File: src/rtl/fifo_wr_arb_if.sv
// Write-side arbiter bus: requester handshakes, FIFO write port and
// arbitration status, bundled so the arbiter and its environment share one
// declaration.
interface fifo_wr_arb_if #(
    parameter int unsigned DSIZE = 8,
    parameter int unsigned NREQ  = 4
);
    localparam int unsigned GW = $clog2(NREQ);

    // Requester side
    logic [NREQ-1:0]       req_valid;
    logic [NREQ-1:0]       req_last;
    logic [NREQ*DSIZE-1:0] req_data;
    logic [NREQ-1:0]       req_ready;

    // FIFO write port
    logic [DSIZE-1:0]      wdata;
    logic                  winc;
    logic                  wfull;

    // Arbitration status
    logic [GW-1:0]         grant_id;
    logic                  busy;

    // The arbiter
    modport slave (
        input  req_valid, req_last, req_data, wfull,
        output req_ready, wdata, winc, grant_id, busy
    );

    // Requesters plus FIFO, seen from outside the arbiter
    modport master (
        output req_valid, req_last, req_data, wfull,
        input  req_ready, wdata, winc, grant_id, busy
    );
endinterface

File: src/rtl/fifo_wr_arb.sv
// Round-robin write-port arbiter for the async FIFO write side.
// A grant is held for a whole packet (up to MAXLEN beats, then forcibly
// released). The FIFO write enable is never raised while wfull is high.
module fifo_wr_arb #(
    parameter int unsigned DSIZE  = 8,
    parameter int unsigned NREQ   = 4,
    parameter int unsigned MAXLEN = 16
) (
    input  logic         wclk,
    input  logic         wrst_n,
    fifo_wr_arb_if.slave bus
);
    localparam int unsigned GW = $clog2(NREQ);
    // Beat count value at which the current beat is the last one allowed
    localparam logic [7:0] BCNT_LAST = 8'(MAXLEN - 1);

    typedef enum logic {
        IDLE = 1'b0,
        XFER = 1'b1
    } state_t;

    state_t          state_q, state_d;
    logic [GW-1:0]   grant_id_q, grant_id_d;
    logic [GW-1:0]   last_gnt_q, last_gnt_d;
    logic [7:0]      bcnt_q, bcnt_d;

    logic            any_valid;
    logic [GW-1:0]   winner;
    logic            gnt_valid;
    logic            gnt_last;
    logic            beat;
    logic            rel;

    // State register: FSM state, grant owner, round-robin pointer, beat count
    always_ff @(posedge wclk or negedge wrst_n) begin
        if (!wrst_n) begin
            state_q    <= IDLE;
            grant_id_q <= '0;
            last_gnt_q <= GW'(NREQ - 1);
            bcnt_q     <= '0;
        end else begin
            state_q    <= state_d;
            grant_id_q <= grant_id_d;
            last_gnt_q <= last_gnt_d;
            bcnt_q     <= bcnt_d;
        end
    end

    // Round-robin winner: first valid requester after last_gnt, wrapping mod NREQ
    always_comb begin
        logic [GW-1:0] idx;
        any_valid = 1'b0;
        winner    = '0;
        idx       = '0;
        for (int unsigned k = 1; k <= NREQ; k++) begin
            idx = GW'((32'(last_gnt_q) + k) % NREQ);
            if (!any_valid && bus.req_valid[idx]) begin
                any_valid = 1'b1;
                winner    = idx;
            end
        end
    end

    // Beat and release qualification for the current owner
    always_comb begin
        gnt_valid = bus.req_valid[grant_id_q];
        gnt_last  = bus.req_last[grant_id_q];
        beat      = (state_q == XFER) && gnt_valid && !bus.wfull;
        // last-beat and MAXLEN conditions together still give one release
        rel       = beat && (gnt_last || (bcnt_q == BCNT_LAST));
    end

    // Next-state logic: grant in IDLE, count beats and release in XFER
    always_comb begin
        state_d    = state_q;
        grant_id_d = grant_id_q;
        last_gnt_d = last_gnt_q;
        bcnt_d     = bcnt_q;
        case (state_q)
            IDLE: begin
                if (any_valid) begin
                    grant_id_d = winner;
                    bcnt_d     = '0;
                    state_d    = XFER;
                end
            end
            XFER: begin
                if (rel) begin
                    last_gnt_d = grant_id_q;
                    bcnt_d     = '0;
                    state_d    = IDLE;
                end else if (beat) begin
                    bcnt_d = bcnt_q + 8'd1;
                end
            end
            default: begin
                state_d = IDLE;
            end
        endcase
    end

    // Output logic: FIFO write strobe, data mux and per-requester ready
    always_comb begin
        bus.winc      = beat;
        bus.wdata     = '0;
        bus.req_ready = '0;
        for (int unsigned i = 0; i < NREQ; i++) begin
            if (grant_id_q == GW'(i)) begin
                bus.wdata        = bus.req_data[i*DSIZE +: DSIZE];
                bus.req_ready[i] = (state_q == XFER) && !bus.wfull;
            end
        end
    end

    assign bus.grant_id = grant_id_q;
    assign bus.busy     = (state_q == XFER);

    // Protocol invariants
    a_no_write_when_full: assert property (@(posedge wclk) disable iff (!wrst_n)
        !(bus.winc && bus.wfull));
    a_bcnt_bounded: assert property (@(posedge wclk) disable iff (!wrst_n)
        32'(bcnt_q) < MAXLEN);
    a_ready_onehot: assert property (@(posedge wclk) disable iff (!wrst_n)
        $onehot0(bus.req_ready));
endmodule
File: src/flat_wrapper.sv
// flat-port wrapper written by rule: the top's interface ports become plain ports
module fifo_wr_arb_flat 
#(
    parameter int unsigned DSIZE  = 8,
    parameter int unsigned NREQ   = 4,
    parameter int unsigned MAXLEN = 16
)
  (wclk, wrst_n, bus_req_valid, bus_req_last, bus_req_data, bus_wfull, bus_req_ready, bus_wdata, bus_winc, bus_grant_id, bus_busy);
  fifo_wr_arb_if #(.DSIZE(DSIZE), .NREQ(NREQ)) bus_i ();
  input  logic wclk;
  input  logic wrst_n;
  input wire logic [$bits(bus_i.req_valid)-1:0] bus_req_valid;
  input wire logic [$bits(bus_i.req_last)-1:0] bus_req_last;
  input wire logic [$bits(bus_i.req_data)-1:0] bus_req_data;
  input wire logic [$bits(bus_i.wfull)-1:0] bus_wfull;
  output wire logic [$bits(bus_i.req_ready)-1:0] bus_req_ready;
  output wire logic [$bits(bus_i.wdata)-1:0] bus_wdata;
  output wire logic [$bits(bus_i.winc)-1:0] bus_winc;
  output wire logic [$bits(bus_i.grant_id)-1:0] bus_grant_id;
  output wire logic [$bits(bus_i.busy)-1:0] bus_busy;
  assign bus_i.req_valid = bus_req_valid;
  assign bus_i.req_last = bus_req_last;
  assign bus_i.req_data = bus_req_data;
  assign bus_i.wfull = bus_wfull;
  assign bus_req_ready = bus_i.req_ready;
  assign bus_wdata = bus_i.wdata;
  assign bus_winc = bus_i.winc;
  assign bus_grant_id = bus_i.grant_id;
  assign bus_busy = bus_i.busy;
  fifo_wr_arb #(.DSIZE(DSIZE), .NREQ(NREQ), .MAXLEN(MAXLEN)) u_core (.wclk(wclk), .wrst_n(wrst_n), .bus(bus_i));
endmodule
File: config.mk
export PLATFORM = asap7
export DESIGN_NAME = fifo_wr_arb_flat
export DESIGN_NICKNAME = d
export VERILOG_FILES = /design/src/rtl/fifo_wr_arb_if.sv /design/src/rtl/fifo_wr_arb.sv /design/src/flat_wrapper.sv
export SDC_FILE = /design/constraint.sdc
export NUM_CORES = 1
export LEC_CHECK = 0
export BUFFER_PORTS_ARGS = -buffer_cell BUFx2_ASAP7_75t_R
export CAP_MARGIN = 25
export CORE_UTILIZATION = 47
export CORNER = BC
export CTS_BUF_LIST = BUFx4_ASAP7_75t_R
export CTS_CLUSTER_DIAMETER = 8
export CTS_CLUSTER_SIZE = 10
export DETAILED_ROUTE_END_ITERATION = 16
export HOLD_SLACK_MARGIN = 2.0
export PLACE_DENSITY = 0.78
export SLEW_MARGIN = 20
export SYNTH_ARGS = -nofsm -noshare
export SYNTH_HDL_FRONTEND = slang
export SYNTH_SLANG_ARGS = --single-unit
File: constraint.sdc
# times in ps, capacitances in fF
create_clock -name wclk -period 280 [get_ports wclk]
set_input_delay 42 -clock wclk [delete_from_list [all_inputs] [get_ports wclk]]
set_output_delay 42 -clock wclk [all_outputs]
set_load 1 [all_outputs]
==> flow_metrics.py, run 1 <==
metrics = {
    "run_status": {
        "status": "finished, final reports clean",
    },
    "pwr": {
        "power_leakage_nw": 13.2,
        "p_sw_share_pct": 39.4,
        "p_comb_share_pct": 69.4,
        "seqPwrFrac_pct": 21.3,
        "ir_worst_vdd_mv": 5.92,
        "p_int_uw": 379,
        "clockPowerShare_pct": 9.2,
        "power_density_mw_per_mm2": 26100,
        "power.switching_uw": 247,
    },
    "placement": {
        "routabilityCongestion": 0.502,
        "dp_slack_ps": 53.5,
        "port_buffers": 58,
        "dp_hpwl_um": 344,
        "dp_cells": 266,
    },
    "sta": {
        "fmax_mhz": 3920,
        "clock_skew_ps": 1.63,
        "slew_headroom_pct": 80.0,
        "slew_viol_final": 0,
        "fin_tns_setup_ps": 0,
        "worst_pin_slew_ps": 64.0,
        "whs_ps": 8.72,
        "post-route-period-util_pct": 91.2,
        "worst_slack_ps": 24.6,
        "rsz0062_at_grt": "no",
        "final-setup-viol-count": 0,
        "final_hold_viol_count": 0,
        "period_minus_slack_ps": 255,
    },
    "drt": {
        "finalWirelength_um": 411,
        "first_pass_iters": 2,
        "via_per_inst": 5.99,
        "wl_per_cell_um": 1.52,
        "drc": 0,
        "drt_iter0_drc": 32,
        "vias": 1617,
        "antenna_left": 0,
    },
    "floorplanning": {
        "coreArea_sq_um": 36.2,
        "die-width_um": 8.15,
        "die_h_um": 8.15,
        "dieArea_sq_um": 66.4,
        "start_util_pct": 49.0,
        "rows": 22,
        "pin_count": 59,
    },
    "critical_path": {
        "cpLargestDelayFamily": "buffers and inverters",
        "worst-endpoint-arrival_ps": 213,
        "critPathKind": "flop to primary output",
        "reg2reg_from": "u_core.bus.grant_id[0]",
        "r2r_slack_ps": 48,
        "critPathLaunchType": "flop",
        "crit_path_end_kind": "primary output",
        "path_max_fanout": 13,
        "crit_chain": "INVx1, BUFx6f, AO21x1, OR2x2, OA21x2, BUFx2",
        "crit_buf_inv": 3,
        "worstRegToRegCells": 7,
        "required_ps": 238,
        "crit_cells": 6,
        "slowest_stage": "DFFASRHQNx1",
        "critPathMaxStageDelay_ps": 62,
        "cp-startpoint": "u_core.bus.grant_id[0]",
    },
    "grt": {
        "grt_max_degree": 24,
        "overflow": 0,
        "use_m2_pct": 15.0,
        "m3_usage_pct": 15.9,
        "top_usage_layer": "M3",
        "grt_pass1_wl_um": 664,
        "gr-usage-m4_pct": 3.59,
        "gr-usage-all-layers_pct": 7.84,
        "first_global_vias": 1527,
    },
    "clock_network": {
        "cts_tree": "built",
        "path_clk_slew_ps": 14,
        "numCtsBuffers": 3,
        "insertion_delay_ps": 37,
        "clock_path_buffers": 2,
        "cts_resized": 0,
        "htreeDepth": 1,
        "cts_root_buffer": "BUFx4",
        "postCtsSetupBuffers": 0,
        "cts_sinks": 13,
        "ctsHoldBuffers": 0,
    },
    "finish": {
        "num-fill-cells": 222,
        "area_growth_pct": 34.7,
        "final_nets": 270,
        "final_cells": 270,
        "post-route-util_pct": 66.0,
        "final_common_cell": "BUFx2",
        "mostFrequentLayoutCells": "58 x BUFx2, 24 x AO21x1, 22 x INVx1",
        "layout-drive-gt1-share_pct": 52.2,
        "diodes": 0,
    },
    "synthesis": {
        "syn_area_per_cell_sq_um": 0.114,
        "synth_xor_area_share_pct": 0.903,
        "ys_seq_area_share_pct": 27.8,
        "synth_seq_cells": 13,
        "synth_cells": 156,
        "syn_area_sq_um": 17.8,
        "synth.distinct_cells": 27,
        "synth.top_cell.area_share_pct": 27.8,
        "synth_compound_area_share_pct": 32.4,
        "synthAdderAreaFrac_pct": 0,
        "synth_comb_area_leader": "compound AO/OA/AOI/OAI gates",
        "synth.area.top_cells": "DFFASRHQNx1 28%, AO21x1 12%, AND2x2 8.9%, OA21x2 8.0%, INVx1 5.4%",
        "synth_top_area_cell": "DFFASRHQNx1",
        "ys_warn_count": 1,
        "synthSimpleGateAreaFrac_pct": 29.6,
    },
    "job": {
        "max_cap_violations": 0,
    },
    "worst_hold_path": {
        "hold_path_class": "primary input to asynchronous set/reset pin",
    },
}
## state kept, by name (all words and copies together) (netlist names)
signal               count
u_core.last_gnt_q        2
u_core.bus.busy          1
u_core.bus.grant_id      2
u_core.bcnt_q            8
## metal layers
layer  wire length [um]  share of wire (%)
M7                    0                  0
M6                    0                  0
M5                   42                 10
M4                   43                 10
M3                  197                 48
M2                  128                 31
## stage by stage
stage | total power, mW | area, sq um
after floorplan | 0.485 | 18.3
after global placement | 0.569 | 23.5
after detailed placement | 0.571 | 23.5
after CTS | 0.628 | 23.9
after global routing | 0.650 | 23.9
final | 0.626 | 23.9
## final cells by class
type                    count  area, sq um  area share, %
repair buffers             61         4.61           19.3
flip-flops and latches     13         4.93           20.6
well taps                  44         1.28           5.36
inverters                  22        0.962           4.02
multi-input cells         113         11.2           46.7
tie cells                  13        0.569           2.38
clock buffers               4        0.408           1.71
## final timing paths
| check | to |
|---|---|
| worst max-delay path | bus_wdata[4] |
| worst min-delay path | u_core.bus.grant_id[0] |
| worst max register to register | u_core.bcnt_q[2] |
| worst min register to register | u_core.bcnt_q[4] |
| max in group asynchronous | u_core.last_gnt_q[1] |
| min in group wclk | u_core.bus.grant_id[0] |
## logic make-up after synthesis
logic type,after synthesis
simple gates,58
compound gates,54
buf+inv,29
flops,13
xor+xnor,1
other cells,1
## worst register-to-register path: cells and delay by family, from the launching register on
| kind | cells | stage delay [ps] |
|---|---|---|
| AND/OR/NAND/NOR | 2 | 49 |
| AO/OA/AOI/OAI | 4 | 79 |
| buffers and inverters | 1 | 28 |
| flip-flops | 1 | 62 |
## power groups by stage
stage,sequential (mW),combinational (mW),clock [mW]
after floorplan,0.128,0.357,0
after global placement,0.134,0.435,0
after detailed placement,0.135,0.436,0
after CTS,0.133,0.437,0.0581
after global routing,0.136,0.454,0.0602
final,0.134,0.434,0.0578
## synth_stat cells
master       count
AO21x1          24
INVx1           22
AND2x2          18
OA21x2          14
DFFASRHQNx1     13
OR2x2           11
NAND2x1          8
OR3x1            6
BUFx2            5
OA211x2          5
AND3x1           4
AO221x1          4
NOR2x1           4
AND4x1           2
AO22x2           2
BUFx6f           2
OR4x1            2
AND2x4           1
AND5x1           1
AO32x1           1
AOI21x1          1
AOI221x1         1
OA31x2           1
OAI21x1          1
OR5x1            1
TIEHIx1          1
XNOR2x2          1
No activity file was read; power rests on OpenSTA's default activity.
==> inputs of run 2 (changes only) <==
Settings changed: GPL_TIMING_DRIVEN set to 0.
==> run 2 against run 1 <==
Critical path depth unchanged. Global-route usage shrank 0.27 points. First-iteration DRC count shrank 44%. Setup slack better by 3.4 ps. Flip-flop and latch count unchanged. Register-to-register slack better by 15 ps. Utilization up 0.76 points. Final area grew 1.2%. Clock skew shrank 0.30 ps. Clock power shrank 1%. Die area stayed put. Sequential power about the same. Largest cell class unchanged. Highest routed layer unchanged.
==> flow_metrics.py, run 2 (synthesized netlist as in run 1, its figures left out) <==
metrics = {
    "critical_path": {
        "path_max_fanout": 10,
        "worst-endpoint-arrival_ps": 210,
        "crit_path_end_kind": "primary output",
        "worstRegToRegCells": 7,
        "critPathKind": "flop to primary output",
        "r2r_slack_ps": 63,
        "reg2reg_from": "u_core.bcnt_q[0]",
        "required_ps": 238,
        "r2r_end": "u_core.bcnt_q[5]",
        "cp-startpoint": "u_core.bus.grant_id[0]",
        "critPathLaunchType": "flop",
    },
    "finish": {
        "design_area_sq_um": 24.2,
        "final_common_cell": "BUFx2",
        "mostFrequentLayoutCells": "63 x BUFx2, 24 x AO21x1, 22 x INVx1",
        "largest-register": "u_core.bcnt_q",
        "area_growth_pct": 36.3,
        "diodes": 0,
        "final_nets": 274,
        "layout-drive-gt1-share_pct": 53.0,
        "largest_register_ffs": 8,
    },
    "placement": {
        "dp_slack_ps": 61.4,
        "port_buffers": 58,
        "dp_hpwl_um": 342,
        "post_dp_cell_area_sq_um": 23.8,
        "routabilityCongestion": 0.504,
    },
    "pwr": {
        "ir_worst_vdd_mv": 6.05,
        "power.switching_uw": 250,
        "power_density_mw_per_mm2": 26400,
        "seqPwrFrac_pct": 20.6,
        "p_int_uw": 388,
        "p_comb_share_pct": 70.5,
        "power_leakage_nw": 13.4,
        "clockPowerShare_pct": 8.9,
        "p_sw_share_pct": 39.2,
    },
    "drt": {
        "vias": 1624,
        "drt_iter0_drc": 18,
        "via_per_inst": 5.93,
        "antenna_left": 0,
        "wl_per_cell_um": 1.47,
        "first_pass_iters": 2,
        "drc": 0,
        "finalWirelength_um": 404,
    },
    "clock_network": {
        "clock_path_buffers": 2,
        "path_clk_slew_ps": 13,
        "htreeDepth": 1,
        "ctsHoldBuffers": 0,
        "insertion_delay_ps": 36,
        "cts_resized": 0,
        "numCtsBuffers": 3,
        "cts_sinks": 13,
        "cts_tree": "built",
        "cts_root_buffer": "BUFx4",
        "postCtsSetupBuffers": 0,
    },
    "grt": {
        "first_global_vias": 1557,
        "top_usage_layer": "M2",
        "gr-usage-all-layers_pct": 7.57,
        "m3_usage_pct": 14.4,
        "grt_max_degree": 14,
        "use_m2_pct": 14.8,
        "grt_pass1_wl_um": 644,
        "gr-usage-m4_pct": 4.15,
        "overflow": 0,
    },
    "sta": {
        "slew_headroom_pct": 85.6,
        "fin_tns_setup_ps": 0,
        "final-setup-viol-count": 0,
        "period_minus_slack_ps": 252,
        "fmax_mhz": 3970,
        "post-route-period-util_pct": 90.0,
        "worst_pin_slew_ps": 45.9,
        "worst_slack_ps": 28.0,
        "rsz0062_at_grt": "no",
        "slew_viol_final": 0,
        "whs_ps": 9.17,
        "final_hold_viol_count": 0,
        "clock_skew_ps": 1.33,
    },
    "floorplanning": {
        "dieArea_sq_um": 66.4,
        "die-width_um": 8.15,
        "pin_count": 59,
        "die_h_um": 8.15,
        "coreArea_sq_um": 36.2,
        "rows": 22,
        "start_util_pct": 49.0,
    },
    "worst_hold_path": {
        "hold_path_class": "primary input to asynchronous set/reset pin",
    },
    "run_status": {
        "status": "finished, final reports clean",
    },
    "job": {
        "max_cap_violations": 0,
    },
}
[run 2: cell types whose count changed in the layout (fill, tap and decap cells not counted)]
cell	change
BUFx3	-1
BUFx2	+5
[run 2: how the worst max path moves through the flow]
stage	endpoint	slack (ps)	cells past startpoint
CTS	bus_wdata[2]	30	6
floorplan	u_core.bcnt_q[5]	77	7
detailed placement	u_core.bcnt_q[6]	61	7
global placement	u_core.bcnt_q[6]	60	7
finish	bus_wdata[2]	28	6
global route	bus_wdata[2]	21	6
[run 2: power by group through the flow]
| stage | Clock (mW) | Sequential (mW) | Combinational [mW] |
|---|---|---|---|
| 5_1_grt | 0.0600 | 0.134 | 0.469 |
| 3_3_place_gp | 0 | 0.133 | 0.448 |
| 6_report | 0.0570 | 0.131 | 0.450 |
| 3_5_place_dp | 0 | 0.133 | 0.450 |
| 4_1_cts | 0.0570 | 0.131 | 0.451 |
| 2_1_floorplan | 0 | 0.128 | 0.357 |
[run 2: layer usage]
metal / share of wire (%) / wire length [um]
M2: 34 / 137
M3: 45 / 182
M4: 10 / 41
M5: 11 / 43
M6: 0 / 0
M7: 0 / 0
[run 2: cell type report]
| class | count | area, sq um |
|---|---|---|
| sequential | 13 | 4.93 |
| multi-input combinational | 113 | 11.2 |
| tap | 44 | 1.28 |
| timing repair buffer | 58 | 4.23 |
| tie | 13 | 0.569 |
| clock buffer | 4 | 0.408 |
| inverter | 22 | 0.962 |
| buffer | 7 | 0.656 |
| fill | 222 | 12.0 |
[run 2: per-stage QoR]
stage               power, mW  util (%)  cells
global route            0.663      66.8    274
floorplan               0.485         -    168
CTS                     0.639      66.8    274
detailed placement      0.583      65.6    270
finish                  0.638      66.8    274
global placement        0.581      65.6    270
[run 2: worst max-delay path, stage by stage, from the launching register on]
cell,delay [ps]
DFFASRHQNx1,48
BUFx6f,19
INVx1,22
BUFx2,31
AO21x1,20
OA21x2,17
BUFx2,13
==> inputs of run 3 (changes only) <==
Settings changed: HOLD_SLACK_MARGIN 2.0 to 10.0.
==> run 3 against run 2 <==
Register-to-register slack is essentially flat. Worst hold slack gained 11 ps. Non-clock buffer count grew 1. Sequential power is essentially flat. Global-route usage is essentially flat. Via count shrank 0.18%. Critical endpoint unchanged.
==> flow_metrics.py, run 3 (synthesized netlist as in run 1, its figures left out) <==
metrics = {
    "critical_path": {
        "path_max_fanout": 10,
        "crit_path_end_kind": "primary output",
        "critPathKind": "flop to primary output",
        "cp-startpoint": "u_core.bus.grant_id[0]",
        "worst-endpoint-arrival_ps": 210,
        "required_ps": 238,
        "critPathLaunchType": "flop",
        "worstRegToRegCells": 7,
        "reg2reg_from": "u_core.bcnt_q[0]",
    },
    "drt": {
        "first_pass_iters": 3,
        "drc": 0,
        "drt-m2-wl_um": 136,
        "wl_m3_um": 180,
        "dr_wl_m4_um": 40,
        "wl_per_cell_um": 1.45,
        "drt_iter0_drc": 23,
        "antenna_left": 0,
        "via_per_inst": 5.89,
        "finalWirelength_um": 400,
        "vias": 1621,
    },
    "finish": {
        "diodes": 0,
        "final_common_cell": "BUFx2",
        "largest-register": "u_core.bcnt_q",
        "layout-drive-gt1-share_pct": 53.2,
        "area_growth_pct": 36.7,
        "final_nets": 275,
        "largest_register_ffs": 8,
        "num-fill-cells": 221,
        "mostFrequentLayoutCells": "64 x BUFx2, 24 x AO21x1, 22 x INVx1",
    },
    "clock_network": {
        "insertion_delay_ps": 36,
        "cts_resized": 0,
        "cts_root_buffer": "BUFx4",
        "cts_tree": "built",
        "path_clk_slew_ps": 13,
        "cts_sinks": 13,
        "htreeDepth": 1,
        "clock_path_buffers": 2,
        "numCtsBuffers": 3,
    },
    "grt": {
        "m3_usage_pct": 14.4,
        "first_global_vias": 1563,
        "grt_max_degree": 14,
        "overflow": 0,
        "grt_pass1_wl_um": 645,
        "gr-usage-m4_pct": 4.02,
        "gr-usage-all-layers_pct": 7.58,
        "use_m2_pct": 15.0,
        "top_usage_layer": "M2",
    },
    "floorplanning": {
        "coreArea_sq_um": 36.2,
        "dieArea_sq_um": 66.4,
        "die_h_um": 8.15,
        "start_util_pct": 49.0,
        "rows": 22,
        "die-width_um": 8.15,
        "pin_count": 59,
    },
    "sta": {
        "clock_skew_ps": 1.43,
        "fin_tns_setup_ps": 0,
        "slew_viol_final": 0,
        "final-setup-viol-count": 0,
        "whs_ps": 20.5,
        "final_hold_viol_count": 0,
        "period_minus_slack_ps": 252,
        "fmax_mhz": 3970,
        "post-route-period-util_pct": 90.0,
        "slew_headroom_pct": 85.6,
        "worst_pin_slew_ps": 46.0,
        "rsz0062_at_grt": "no",
    },
    "worst_hold_path": {
        "hold_path_class": "primary input to asynchronous set/reset pin",
    },
    "pwr": {
        "power_density_mw_per_mm2": 26300,
        "power_leakage_nw": 13.4,
        "ir_worst_vdd_mv": 6.04,
    },
    "placement": {
        "routabilityCongestion": 0.504,
        "dp_hpwl_um": 342,
        "port_buffers": 58,
    },
    "job": {
        "max_cap_violations": 0,
    },
    "run_status": {
        "status": "finished, final reports clean",
    },
}
-- run 3: path summary, 6_finish.rpt --
check                                    endpoint  slack [ps]
setup / recovery                     bus_wdata[2]          28
hold / removal                   u_core.bcnt_q[5]          21
setup reg to reg                 u_core.bcnt_q[5]          63
hold reg to reg                  u_core.bcnt_q[5]          55
max in group asynchronous    u_core.last_gnt_q[0]         234
min in group wclk          u_core.bus.grant_id[0]          31
-- run 3: cell type report --
type	instances	area [sq um]	share of cell area, %
multi-input cells	113	11.2	46.0
flip-flops and latches	13	4.93	20.3
repair buffers	59	4.30	17.7
well taps	44	1.28	5.29
inverters	22	0.962	3.96
plain buffers	7	0.656	2.70
tie cells	13	0.569	2.34
clock buffers	4	0.408	1.68
-- run 3: stage by stage --
step / instances / setup WS [ps] / cell area, sq um / total power [mW] / util [%]
floorplan: 168 / 76.9 / 18.3 / 0.485 / -
global placement: 270 / 59.6 / 23.8 / 0.581 / 65.6
detailed placement: 270 / 61.4 / 23.8 / 0.583 / 65.6
CTS: 275 / 29.5 / 24.3 / 0.640 / 67.0
global route: 275 / 21.4 / 24.3 / 0.663 / 67.0
finish: 275 / 27.9 / 24.3 / 0.638 / 67.0
-- run 3: layer usage --
metal | vias up | share of wire (%)
M1 | 672 | -
M2 | 787 | 34
M3 | 119 | 45
M4 | 43 | 10
M5 | 0 | 11
M6 | 0 | 0
M7 | - | 0
-- run 3: power by group --
group / switching (mW) / total [mW] / internal [mW]
Clock: 0.0229 / 0.0569 / 0.0340
Combinational: 0.196 / 0.450 / 0.253
Sequential: 0.0308 / 0.131 / 0.101
Total: 0.250 / 0.638 / 0.388
-- run 3: worst max-delay path: stages (launching register included) --
cell         delay, ps
DFFASRHQNx1         48
BUFx6f              19
INVx1               22
BUFx2               31
AO21x1              20
OA21x2              17
BUFx2               13
-- run 3: repair_timing --
action                                 in CTS  in global routing
hold buffers                                1                  0
endpoints found under the hold margin      11                  0
setup buffers                               0                  0
